===== src/rtl/redmule_x_feeder.sv =====
// rtl/redmule_x_feeder.sv - X buffer feeder: 2-entry skid FIFO, column mask, per-tile full/rst_w_index handshake
module redmule_x_feeder #(
   parameter  int unsigned DW    = 288,
   parameter  int unsigned BITW  = 16,
   parameter  int unsigned Width = 12,
   localparam int unsigned NE    = DW / BITW,
   localparam int unsigned RW    = $clog2(Width) + 1,
   localparam int unsigned EW    = $clog2(NE) + 1
) (
   input  logic          clk_i,
   input  logic          rst_ni,
   input  logic          clear_i,
   input  logic          start_i,
   input  logic [RW-1:0] cfg_rows_i,
   input  logic [EW-1:0] cfg_elems_i,
   input  logic [15:0]   cfg_tiles_i,
   input  logic          x_valid_i,
   output logic          x_ready_o,
   input  logic [DW-1:0] x_data_i,
   output logic          load_o,
   output logic [DW-1:0] data_o,
   input  logic          buf_full_i,
   input  logic          refill_req_i,
   output logic          rst_w_index_o,
   output logic          busy_o,
   output logic          done_o
);

   localparam logic [1:0]    IDLE      = 2'd0;
   localparam logic [1:0]    LOAD      = 2'd1;
   localparam logic [1:0]    WAIT_FULL = 2'd2;
   localparam logic [1:0]    DONE      = 2'd3;
   localparam logic [RW-1:0] ROWS_MAX  = RW'(Width);
   localparam logic [EW-1:0] NE_E      = EW'(NE);

   logic [1:0]    r_state;
   logic [RW-1:0] r_rows;
   logic [RW-1:0] r_row_cnt;
   logic [15:0]   r_tiles;
   logic [15:0]   r_tile_cnt;
   logic [NE-1:0] r_keep;
   logic [DW-1:0] r_mem [2];
   logic          r_wptr;
   logic          r_rptr;
   logic [1:0]    r_cnt;

   logic          w_busy;
   logic          w_push;
   logic          w_pop;
   logic          w_ack;
   logic [NE-1:0] w_keep;
   logic [DW-1:0] w_head;
   logic [DW-1:0] w_data;

   assign w_busy    = (r_state == LOAD) || (r_state == WAIT_FULL);
   assign x_ready_o = w_busy && (r_cnt != 2'd2);
   assign w_push    = x_valid_i && x_ready_o;
   assign w_pop     = (r_state == LOAD) && (r_cnt != 2'd0) && (r_row_cnt < r_rows);
   assign w_ack     = (r_state == WAIT_FULL) && buf_full_i && refill_req_i;
   assign w_head    = r_mem[r_rptr];

   // Per-element keep mask, captured once at start so the datapath only sees a register.
   always_comb begin
      w_keep = '0;
      for (int e = 0; e < NE; e++) begin
         w_keep[e] = (cfg_elems_i == '0) || (cfg_elems_i >= NE_E) || (EW'(e) < cfg_elems_i);
      end
   end

   always_comb begin
      w_data = '0;
      if (w_pop) begin
         for (int e = 0; e < NE; e++) begin
            if (r_keep[e]) w_data[e*BITW +: BITW] = w_head[e*BITW +: BITW];
         end
      end
   end

   assign load_o        = w_pop;
   assign data_o        = w_data;
   assign rst_w_index_o = w_ack;
   assign busy_o        = w_busy;
   assign done_o        = (r_state == DONE);

   always_ff @(posedge clk_i) begin
      if (w_push) r_mem[r_wptr] <= x_data_i;
   end

   always_ff @(posedge clk_i or negedge rst_ni) begin
      if (!rst_ni) begin
         r_state    <= IDLE;
         r_rows     <= '0;
         r_row_cnt  <= '0;
         r_tiles    <= '0;
         r_tile_cnt <= '0;
         r_keep     <= '0;
         r_wptr     <= 1'b0;
         r_rptr     <= 1'b0;
         r_cnt      <= 2'd0;
      end else if (clear_i) begin
         r_state    <= IDLE;
         r_rows     <= '0;
         r_row_cnt  <= '0;
         r_tiles    <= '0;
         r_tile_cnt <= '0;
         r_keep     <= '0;
         r_wptr     <= 1'b0;
         r_rptr     <= 1'b0;
         r_cnt      <= 2'd0;
      end else begin
         if (w_push) r_wptr <= ~r_wptr;
         if (w_pop)  r_rptr <= ~r_rptr;
         r_cnt <= r_cnt + {1'b0, w_push} - {1'b0, w_pop};
         case (r_state)
            IDLE: begin
               if (start_i) begin
                  r_rows     <= (cfg_rows_i == '0) ? ROWS_MAX : cfg_rows_i;
                  r_tiles    <= cfg_tiles_i;
                  r_keep     <= w_keep;
                  r_row_cnt  <= '0;
                  r_tile_cnt <= '0;
                  r_state    <= (cfg_tiles_i == 16'd0) ? DONE : LOAD;
               end
            end
            LOAD: begin
               if (w_pop) begin
                  r_row_cnt <= r_row_cnt + 1'b1;
                  if (r_row_cnt + 1'b1 == r_rows) r_state <= WAIT_FULL;
               end
            end
            WAIT_FULL: begin
               if (w_ack) begin
                  r_row_cnt  <= '0;
                  r_tile_cnt <= r_tile_cnt + 16'd1;
                  r_state    <= (r_tile_cnt + 16'd1 == r_tiles) ? DONE : LOAD;
               end
            end
            default: begin
               // Rows left in the FIFO belong to no tile; drop them on the way back to IDLE.
               r_state <= IDLE;
               r_wptr  <= 1'b0;
               r_rptr  <= 1'b0;
               r_cnt   <= 2'd0;
            end
         endcase
      end
   end

endmodule


===== config.mk =====
export PLATFORM = asap7
export DESIGN_NAME = redmule_x_feeder
export DESIGN_NICKNAME = d
export VERILOG_FILES = /design/src/rtl/redmule_x_feeder.sv
export SDC_FILE = /design/constraint.sdc
export NUM_CORES = 1
export LEC_CHECK = 0
export ABC_AREA = 1
export ABC_CLOCK_PERIOD_IN_PS = 430
export BUFFER_PORTS_ARGS = -buffer_cell BUFx3_ASAP7_75t_R
export CAP_MARGIN = 20
export CORE_UTILIZATION = 45
export CORNER = TC
export CTS_CLUSTER_DIAMETER = 40
export DETAILED_ROUTE_END_ITERATION = 8
export PLACE_DENSITY = 0.78
export SETUP_SLACK_MARGIN = 2.0
export SLEW_MARGIN = 15
export SYNTH_ARGS = -nofsm -noshare
export SYNTH_HDL_FRONTEND = slang
export SYNTH_SLANG_ARGS = --single-unit

===== constraint.sdc =====
# times in ps, capacitances in fF
create_clock -name clk_i -period 430 [get_ports clk_i]
set_input_delay 43 -clock clk_i [delete_from_list [all_inputs] [get_ports clk_i]]
set_output_delay 43 -clock clk_i [all_outputs]
set_load 10 [all_outputs]

==> results of run 1 <==
[sequential cells by signal, summed over array words and instances (netlist names)]
name / flops
r_wptr: 1
r_tile_cnt: 16
r_tiles: 16
r_cnt: 2
r_rows: 5
r_mem: 576
r_row_cnt: 5
r_keep: 18
r_rptr: 1
r_state: 2
[worst paths after layout]
path | cells past startpoint | startpoint | to | slack (ps)
setup / recovery | 5 | r_rptr | data_o[116] | -50
hold / removal | 4 | x_data_i[209] | r_mem[1][209] | 6
setup reg to reg | 11 | r_state[0] | r_mem[0][149] | -19
hold reg to reg | 1 | r_keep[12] | r_keep[12] | 58
max in group asynchronous | 5 | rst_ni | r_row_cnt[2] | 289
min in group asynchronous | 4 | rst_ni | r_wptr | 10
[where the power goes]
group / switching, mW / internal, mW / leakage [nW]
clock network: 0.644 / 0.747 / 24.3
registers: 0.760 / 3.36 / 142
logic: 2.20 / 2.24 / 434
total: 3.60 / 6.34 / 601
[tightest hold or removal path, cell delays in order]
cell	delay, ps
BUFx2	15
BUFx3	16
BUFx2	19
AO21x2	23
[routing by layer]
metal / vias up / wire (um) / global-route usage (%)
M7: - / 2 / 0.0667
M6: 2 / 3 / 0
M5: 10 / 772 / 4.61
M4: 643 / 1840 / 4.09
M3: 3440 / 6900 / 26.4
M2: 20400 / 4220 / 28.4
M1: 14400 / - / -
[layout by cell type, fill, tap and decap left out, drive strengths merged, types with 7 or more instances in the layout]
cell type  count
BUF         1967
TIEHI         66
DFFHQN       576
DFFASRHQN     66
NOR2         624
AND2          20
AO21         592
AOI21         15
AO22           7
OAI21         32
NAND2        606
AND4         273
AND3           9
NAND3          8
INV          124
XOR2          19
OA211         17
AO32          34
[cell families after synthesis]
logic type	count (synthesis)	synth area share (%)
other cells	1	0.0101
flops	642	44.5
buf+inv	369	6.70
compound gates	711	15.4
simple gates	1555	32.6
xor+xnor	20	0.740
[through the flow]
| stage | setup WS, ps | util (%) | area (um2) | power (mW) | cells |
|---|---|---|---|---|---|
| finish | -50.5 | 64.0 | 610 | 9.94 | 5373 |
| CTS | -28.8 | 60.4 | 577 | 9.48 | 5020 |
| detailed placement | 28.9 | 50.7 | 484 | 7.51 | 4087 |
| floorplan | 21.2 | - | 436 | 7.13 | 3363 |
| global placement | 34.0 | 50.7 | 484 | 7.48 | 4087 |
| global route | -56.1 | 64.0 | 610 | 10.2 | 5373 |
[cells in the mapped netlist]
cell type / instances
AND2x2: 19
AO22x1: 7
AND4x1: 273
OAI21x1: 32
NAND2x1: 605
AO21x1: 529
NOR2x1: 620
XOR2x2: 19
DFFASRHQNx1: 66
OA211x2: 17
OR4x1: 4
OR5x1: 2
BUFx3: 45
NOR2x2: 3
XNOR2x2: 1
OAI22x1: 4
NAND3x1: 8
AND2x4: 1
AO32x1: 34
OA21x2: 5
BUFx12f: 20
NOR3x1: 5
AO21x2: 63
DFFHQNx1: 576
INVx2: 2
INVx1: 115
AOI22x1: 4
BUFx6f: 8
BUFx4f: 11
OR2x2: 1
NAND2x2: 1
OR3x1: 4
AOI21x1: 15
TIEHIx1: 1
AND3x1: 9
OA22x2: 1
BUFx2: 168
[area by class of cell]
| type | count | area share, % |
|---|---|---|
| clock buffer | 57 | 2.48 |
| clock inverter | 7 | 0.151 |
| inverter | 117 | 0.872 |
| multi-input combinational | 2287 | 34.7 |
| sequential | 642 | 31.6 |
| tap | 286 | 1.37 |
| tie | 66 | 0.473 |
| timing repair buffer | 1910 | 28.3 |
| timing repair inverter | 1 | 0.0191 |
[repair_timing]
item,in CTS,in global routing
resized for setup,391,230
gates cloned,10,11
setup endpoints to repair,289,292
setup buffers,22,13
pin swaps,35,22
endpoints found under the hold margin,678,259
hold buffers,837,332
==> results.md, run 1 <==
* Port bufs at 614
* Starting density of the core at between 40% and 50%
* Syn_area_per_cell at around 0.13 um2
* Worst vdd ir at approximately 5.7 mV
* Pwr/cell area at 16,300 nW/um2
* Final Cycle Share at 112%
* CP peak stage delay at approximately 75 ps
* CTS root buf: BUFx8
* Sequential share of the synthesized area at 44.5%
* Slew headroom at 35.4%
* Largest cells by area after synthesis: DFFHQNx1, NOR2x1, NAND2x1
* Top Ports at a little over 600
* Largest net degree at the start of global routing at 86
* Worst-path clk slew at approximately 18 ps
* Max-cap violations at 0
* CTS sink cnt at ~640
* Largest area contributor in the netlist: DFFHQNx1
* Ratio of cells with drive above 1 in the final layout at between 40% and 50%
* Via density at approximately 7.2
* Measured slew at the worst slew-check pin at between 200 and 250 ps
* Hold WC Path Type: in -> reg
* DR pass1 iterations at 4
* Final WS setup at -50.5 ps
* Area occupied by multi-input gates at approximately 210 um2
* H-tree levels at 2
* Total Nets Final at around 5,400
* Yosys warnings at 1
* Critical path class: reg -> out
* GPL Wtd Cong at roughly 0.6
* Total wire length at about 14,000 um
* Area share of the leading cell type in the synthesized netlist at 38.7%
* RSZ-0062 raised after global routing: true
* Total global-route track usage at between 10% and 20%
* Final Max Slew Viols at 0
* Die Span Y at about 33 um
* Failing checks: negative setup slack
* Clk_skew at just over 10 ps
* Total CTS buffers at 37
* Final hold vios at 0
* DP HPWL at 7730 um
* CP Cell Sequence: BUFx6f -> BUFx12f -> NAND2x1 -> AND4x1 -> BUFx6f
* Die footprint at 1090 um2
* Worst-path fanout max at 65
* Flops & latches, synth at ~640
* First-pass GRT wire length at about 18,000 um
* DRC Markers at 0
* 1st-iter DRT viols at approximately 860
* Fin Setup TNS at -6785 ps
* FMAX at roughly 2100 MHz
* Die X at ~33 um
* Vias at 38,900
* Sequential cell area at 193 um2
* Worst EP arrival at approximately 440 ps
* Yosys cell types at 37
* CP dominant cell by count: BUFx6f
* Synth Cell Area at 434 um2
* Core Rows at roughly 110
* CTS tree: built
* GRT Residual Overflow at 0
* Buf+Inv Stages, Crit Path at 3
* Final setup viols at 309
* Vias in the first global route at ~34,000
* CTS max path bufs at 3
* Routed Antenna Nets at 0
* Layout area overhead at 40.8%
* Clock latency on the worst-skew pair at around 96 ps
* Placeable Area at about 950 um2
* Leak at between 600 and 700 nW
* Cells after synthesis at between 3,000 and 4,000
* Hold WS at between 5 and 6 ps
* Antenna diodes at 0
* Startpoint types: register
* Status: finished, violations left
* CP max-delay cell: DFFASRHQNx1
* Min cycle time layout at between 400 and 500 ps
* Fillers at between 3,000 and 4,000
* Routed len/inst at between 2 and 3 um
* Crit end category: primary output
* Crit path max-delay family: buffers and inverters
* Critical Path RT at between 300 and 400 ps
(Power assumes the default switching activity.)
==> inputs of run 2 (changes only) <==
--- a/config.mk
+++ b/config.mk
@@ -6,14 +6,14 @@
 export NUM_CORES = 1
 export LEC_CHECK = 0
 export ABC_AREA = 1
-export ABC_CLOCK_PERIOD_IN_PS = 430
+export ABC_CLOCK_PERIOD_IN_PS = 390
 export BUFFER_PORTS_ARGS = -buffer_cell BUFx3_ASAP7_75t_R
 export CAP_MARGIN = 20
 export CORE_UTILIZATION = 45
 export CORNER = TC
 export CTS_CLUSTER_DIAMETER = 40
 export DETAILED_ROUTE_END_ITERATION = 8
-export PLACE_DENSITY = 0.78
+export PLACE_DENSITY = 0.8
 export SETUP_SLACK_MARGIN = 2.0
 export SLEW_MARGIN = 15
 export SYNTH_ARGS = -nofsm -noshare
==> constraint.sdc (replaced) <==
# times in ps, capacitances in fF
create_clock -name clk_i -period 390 [get_ports clk_i]
set_input_delay 39 -clock clk_i [delete_from_list [all_inputs] [get_ports clk_i]]
set_output_delay 39 -clock clk_i [all_outputs]
set_load 10 [all_outputs]
==> results.md, run 2 (synthesized netlist as in run 1, its figures left out) <==
* Measured slew at the worst slew-check pin at 181 ps (was 207 ps)
* DP HPWL at 7710 um (was 7730 um)
* Via density at 7.23 (about the same)
* DRC Markers at 0 (unchanged)
* Worst-path fanout max at 22 (was 65)
* Largest net degree at the start of global routing at 70 (was 86)
* GPL Wtd Cong at 0.584 (was 0.602)
* Core Rows at 114 (unchanged)
* Leak at 599 nW (was 601 nW)
* FF-to-FF End: r_mem[1][104] (was r_mem[0][149])
* Pwr/cell area at 17,700 nW/um2 (was 16,300 nW/um2)
* Startpoint types: register (unchanged)
* Critical Path RT at 351 ps (was 387 ps)
* Die footprint at 1090 um2 (unchanged)
* Die X at 33.0 um (unchanged)
* Total CTS buffers at 37 (unchanged)
* Power, Total at 10.8 mW (was 9.94 mW)
* Commonest non-fill, non-tap cell in the layout: BUFx2 (unchanged)
* CP Cell Sequence: INVx2 -> NOR2x1 -> INVx2 -> AO21x1 -> INVx1 -> OAI21x1 -> INVx4 -> BUFx12f -> BUFx16f -> AND4x1 -> BUFx6f (was BUFx6f -> BUFx12f -> NAND2x1 -> AND4x1 -> BUFx6f)
* 1st-iter DRT viols at 771 (was 862)
* Setup crit end: data_o[14] (was data_o[116])
* Worst-path clk slew at 19 ps (was 18 ps)
* Ratio of cells with drive above 1 in the final layout at 41.8% (was 41.7%)
* Clock latency on the worst-skew pair at 94 ps (was 96 ps)
* FMAX at about 2200 MHz
* Most frequent cells in the layout: BUFx2, NOR2x1, NAND2x1 (unchanged)
* Final hold vios at 0 (unchanged)
* CTS root buf: BUFx8 (unchanged)
* Hold WS at 3.41 ps (was 5.90 ps)
* Worst vdd ir at 6.42 mV (was 5.74 mV)
* Clk_skew at 10.2 ps (was 10.3 ps)
* Total global-route track usage at 13.2% (was 13.0%)
* Vias at 38,800 (was 38,900)
* CP dominant cell by count: INVx2 (was BUFx6f)
* Die Span Y at 33.0 um (unchanged)
* GRT Residual Overflow at 0 (unchanged)
* Largest Register: r_mem (unchanged)
* CP max-delay cell: DFFASRHQNx1 (unchanged)
* R2R depth at 13 (was 11)
* Top Ports at 615 (unchanged)
* Failing checks: negative setup slack (unchanged)
* Final Cycle Share at 117%
* Max-cap violations at 0 (unchanged)
* Antenna diodes at 0 (unchanged)
* Number of cells on the critical path at 11 (was 5)
* Top Registers: r_mem x576, r_keep x18 (unchanged)
* First-pass GRT wire length at 18,500 um (was 18,300 um)
* Worst setup path startpoint: r_state[1] (was r_rptr)
* R2r setup slk at -14 ps (was -19 ps)
* Buf+Inv Stages, Crit Path at 7 (was 3)
* Layout area overhead at 40.5% (was 40.8%)
* Total wire length at 13,700 um (about the same)
* Largest register FFs at 576 (unchanged)
* Starting density of the core at 45.4% (unchanged)
* Final Max Slew Viols at 0 (unchanged)
* Status: finished, violations left (unchanged)
* Crit end category: primary output (unchanged)
* Final WS setup at -65.5 ps (was -50.5 ps)
* Crit path max-delay family: buffers and inverters (unchanged)
* Worst EP arrival at 416 ps (was 437 ps)
* Slew headroom at 43.3% (was 35.4%)
* CTS max path bufs at 3 (unchanged)
* Routed len/inst at 2.55 um (was 2.56 um)
* CP peak stage delay at 67 ps (was 75 ps)
* DR pass1 iterations at 4 (unchanged)
* CTS tree: built (unchanged)
* CTS sink cnt at 642 (unchanged)
* H-tree levels at 2 (unchanged)
* Final setup viols at 343 (was 309)
* Vias in the first global route at 34,200 (was 33,800)
* Total Nets Final at 5,382 (was 5,384)
* Port bufs at 614 (unchanged)
* Routed Antenna Nets at 0 (unchanged)
* Placeable Area at 954 um2 (unchanged)
* Hold WC Path Type: in -> reg (unchanged)
* Min cycle time layout at around 460 ps
* RR Startpoint: r_state[0] (unchanged)
* RSZ-0062 raised after global routing: true (unchanged)
* Critical path class: reg -> out (unchanged)
==> run 2: cell count changes in the layout (fill, tap and decap cells not counted), moves of 4 or more <==
cell | previous run | this run
AND4x1 | 273 | 264
BUFx2 | 1172 | 1163
AND4x2 | 0 | 9
BUFx4f | 22 | 15
BUFx3 | 404 | 416
BUFx24 | 5 | 1
==> run 2: worst min-delay path by stage <==
stage,start,to,slack [ps],cells past startpoint
final,cfg_elems_i[5],r_keep[16],3,5
after detailed placement,r_keep[8],r_keep[8],57,1
after floorplan,rst_ni,r_cnt[0],18,0
after global placement,r_keep[8],r_keep[8],57,1
after global routing,x_data_i[163],r_mem[1][163],0.04,4
after CTS,x_data_i[130],r_mem[1][130],-39,2
==> run 2: routing by layer <==
metal / vias up / global-route usage (%) / wire [um] / share of wire (%)
M1: 14400 / - / - / -
M2: 20400 / 28.0 / 4170 / 30
M3: 3348 / 27.7 / 7000 / 51
M4: 662 / 4.07 / 1790 / 13
M5: 4 / 4.51 / 731 / 5.3
M6: 2 / 0 / 1 / 0.0073
M7: - / 0 / 14 / 0.10
==> run 2: cell type report <==
class | instances | area [um2]
Timing Repair Buffer | 1909 | 173
Tie cell | 66 | 2.89
Tap cell | 286 | 8.34
Clock inverter | 9 | 1.08
Sequential cell | 642 | 193
Multi-Input combinational cell | 2287 | 212
Inverter | 117 | 5.29
Clock buffer | 54 | 13.4
Fill cell | 3646 | 345
==> run 2: worst reg2reg max path: cells and delay by family (launching register included) <==
family                 cells  stage delay, ps
buffers and inverters      6             171
AND/OR/NAND/NOR            5             111
flip-flops                 1              67
AO/OA/AOI/OAI              2              40
==> run 2: timing repair <==
action	in CTS	in global routing
pin swaps	59	32
setup buffers	12	3
hold buffers	841	318
cloned	6	13
setup endpoints to repair	289	403
gates resized for setup	479	102
hold endpoints to repair	680	261
==> run 2: power by group <==
group / total [mW] / switching (mW) / internal (mW)
clock: 1.43 / 0.705 / 0.722
combinational: 4.81 / 2.39 / 2.43
sequential: 4.54 / 0.839 / 3.70
==> run 2: metrics by stage <==
step,setup slack [ps],cells,area (um2),util [%],TNS (ps)
global placement,14.9,4115,487,51.1,0
global route,-81.0,5370,609,63.8,-20354
finish,-65.5,5370,609,63.8,-15336
floorplan,6.41,3363,436,-,0
CTS,-60.3,5037,580,60.8,-14654
detailed placement,9.20,4115,487,51.1,0
==> inputs of run 3 (changes only) <==
--- a/config.mk
+++ b/config.mk
@@ -11,10 +11,10 @@
 export CAP_MARGIN = 20
 export CORE_UTILIZATION = 45
 export CORNER = TC
-export CTS_CLUSTER_DIAMETER = 40
+export CTS_CLUSTER_DIAMETER = 50
 export DETAILED_ROUTE_END_ITERATION = 8
 export PLACE_DENSITY = 0.8
-export SETUP_SLACK_MARGIN = 2.0
+export SETUP_SLACK_MARGIN = 40.0
 export SLEW_MARGIN = 15
 export SYNTH_ARGS = -nofsm -noshare
 export SYNTH_HDL_FRONTEND = slang
==> results.md, run 3 (synthesized netlist as in run 1, its figures left out) <==
* FF-to-FF End: r_mem[0][189] (was r_mem[1][104])
* Final setup viols at 298 (was 343)
* Comb power frac at 44.8% (was 44.6%)
* Total wire length at 15,000 um (was 13,700 um)
* CTS root buf: BUFx8 (unchanged)
* M4 routed WL at 2290 um (was 1790 um)
* Setup crit end: data_o[284] (was data_o[14])
* Top Registers: r_mem x576, r_keep x18 (unchanged)
* DRC Markers at 0 (unchanged)
* Min cycle time layout at 463 ps (was 455 ps)
* Placeable Area at 954 um2 (unchanged)
* Die Span Y at 33.0 um (unchanged)
* Sequential cell fraction of total power at 42.2% (was 42.1%)
* Core Rows at 114 (unchanged)
* Clk_skew at 7.86 ps (was 10.2 ps)
* Top Ports at 615 (unchanged)
* R2r setup slk at -7 ps (was -14 ps)
* Total global-route track usage at 14.1% (was 13.2%)
* Total Nets Final at 5,297 (was 5,382)
* Fin Setup TNS at -17,045 ps (was -15,336 ps)
* Clock Power Share at 13.1% (was 13.2%)
* Largest net degree at the start of global routing at 80 (was 70)
* Routed len/inst at 2.84 um (was 2.55 um)
* Largest register FFs at 576 (unchanged)
* Max-cap violations at 0 (unchanged)
* CTS max path bufs at 3 (unchanged)
* R2R depth at 11 (was 13)
* GRT Residual Overflow at 0 (unchanged)
* Power, Total at 10.9 mW (was 10.8 mW)
* RSZ-0062 raised after global routing: true (unchanged)
* Antenna diodes at 0 (unchanged)
* Failing checks: negative setup slack (unchanged)
* M3 wire length at 7590 um (was 7000 um)
* Via density at 7.53 (was 7.23)
* Sw frac at 37.0% (was 36.5%)
* Sw Pwr at 4.02 mW (was 3.93 mW)
* Pwr/cell area at 17,400 nW/um2 (was 17,700 nW/um2)
* Critical Path RT at 351 ps (about the same)
* H-tree levels at 2 (unchanged)
* Final hold vios at 0 (unchanged)
* Measured slew at the worst slew-check pin at 185 ps (was 181 ps)
* Final WS setup at -72.6 ps (was -65.5 ps)
* GPL Wtd Cong at 0.581 (was 0.584)
* Worst EP arrival at 424 ps (was 416 ps)
* Slew headroom at 42.3% (was 43.3%)
* Vias in the first global route at 34,700 (was 34,200)
* FMAX at 2160 MHz (was 2200 MHz)
* Startpoint types: register (unchanged)
* M2 Wirelength at 4430 um (was 4170 um)
* Final Cycle Share at 119% (was 117%)
* Crit end category: primary output (unchanged)
* CTS tree: built (unchanged)
* Die X at 33.0 um (unchanged)
* Int Pwr at 6.84 mW (was 6.85 mW)
* Worst vdd ir at 6.25 mV (was 6.42 mV)
* Leak at 654 nW (was 599 nW)
* Hold WC Path Type: in -> async (was in -> reg)
* Area occupied by multi-input gates at 218 um2 (was 212 um2)
* Sequential cell area at 193 um2 (unchanged)
* Final Max Slew Viols at 0 (unchanged)
* Fillers at 3,414 (was 3,646)
* Critical path class: reg -> out (unchanged)
* Total CTS buffers at 36 (was 37)
* Layout area overhead at 43.6% (was 40.5%)
* Clock latency on the worst-skew pair at 96 ps (was 94 ps)
* Worst-path fanout max at 6 (was 22)
* Port bufs at 614 (unchanged)
* Vias at 39,800 (was 38,800)
* RR Startpoint: r_state[1] (was r_state[0])
* Placed cell count at 4,122 (was 4,115)
* Final core occ at 65.2% (was 63.8%)
* Die footprint at 1090 um2 (unchanged)
* Starting density of the core at 45.4% (unchanged)
* Post-route insts no fill at 5,283 (was 5,370)
* CTS sink cnt at 642 (unchanged)
* Ratio of cells with drive above 1 in the final layout at 46.8% (was 41.8%)
* Routed Antenna Nets at 0 (unchanged)
* Largest Register: r_mem (unchanged)
* Most frequent cells in the layout: BUFx2, NAND2x1, DFFHQNx1 (was BUFx2, NOR2x1, NAND2x1)
* Worst setup path startpoint: r_rows[3] (was r_state[1])
* Worst-path clk slew at 19 ps (about the same)
* Commonest non-fill, non-tap cell in the layout: BUFx2 (unchanged)
* DR pass1 iterations at 6 (was 4)
* First-pass GRT wire length at 19,500 um (was 18,500 um)
* Status: finished, violations left (unchanged)
* DP HPWL at 7990 um (was 7710 um)
* 1st-iter DRT viols at 801 (was 771)
[run 3: changes by cell type in the layout (fill, tap and decap cells not counted), moves of 6 or more]
| cell | change |
|---|---|
| AND4x1 | -260 |
| AND4x2 | +260 |
| BUFx2 | -176 |
| BUFx6f | +50 |
| NOR2x1 | -44 |
| NOR2x2 | +43 |
| BUFx12f | +40 |
| BUFx10 | -9 |
| BUFx16f | +8 |
| BUFx3 | -6 |
[run 3: worst min-delay path by stage]
stage | start | end | slack, ps | depth (start not counted)
floorplan | rst_ni | r_cnt[0] | 18 | 0
global placement | r_keep[3] | r_keep[3] | 59 | 1
detailed placement | r_keep[3] | r_keep[3] | 60 | 1
CTS | x_data_i[160] | r_mem[0][160] | -38 | 2
global route | cfg_rows_i[1] | r_rows[1] | 1 | 4
finish | rst_ni | r_tile_cnt[10] | 2 | 4
[run 3: metal layers]
layer  vias up  GRT usage, %  share of wire [%]
M5          14          3.45                4.4
M6           8             0              0.013
M1       14200             -                  -
M4         605          5.47                 15
M7           -             0               0.15
M2       21000          29.7                 30
M3        3955          29.9                 51
[run 3: metrics by stage]
stage / setup WS [ps] / hold WS [ps] / cell area, um2
5_1_grt: -85.6 / 1.12 / 623
3_3_place_gp: 26.9 / 58.6 / 494
3_5_place_dp: 21.9 / 59.6 / 494
6_report: -72.6 / 1.58 / 623
2_1_floorplan: 26.2 / 17.8 / 443
4_1_cts: -66.8 / -38.3 / 593
[run 3: area by class of cell]
type,instances,area share [%]
repair inverters,3,0.0773
flip-flops and latches,642,31.0
clock buffers,53,2.16
inverters,117,0.860
well taps,286,1.34
clock inverters,7,0.0960
tie cells,66,0.464
multi-input cells,2286,35.1
repair buffers,1823,29.0
[run 3: power groups by stage]
| stage | combinational, mW | sequential [mW] | clock (mW) |
|---|---|---|---|
| floorplan | 3.43 | 4.50 | 0 |
| global placement | 3.82 | 4.56 | 0 |
| detailed placement | 3.85 | 4.57 | 0 |
| CTS | 4.27 | 4.51 | 1.41 |
| global route | 4.99 | 4.62 | 1.46 |
| finish | 4.86 | 4.58 | 1.42 |
[run 3: repair_timing]
action                                 in CTS  in global routing
setup endpoints to repair                 489                741
gates resized for setup                   602                186
gates cloned                               20                 35
setup buffers                              19                 43
endpoints found under the hold margin     677                180
hold buffers                              845                139
pin swaps                                  10                 40
[run 3: worst max-delay path, stage by stage (launching register included)]
cell,delay (ps)
DFFASRHQNx1,64
INVx1,20
OA22x2,29
OAI21x1,14
NOR2x1,14
OAI21x1,25
INVx6,19
BUFx12f,21
BUFx6f,23
BUFx12f,17
AND4x2,40
BUFx6f,26
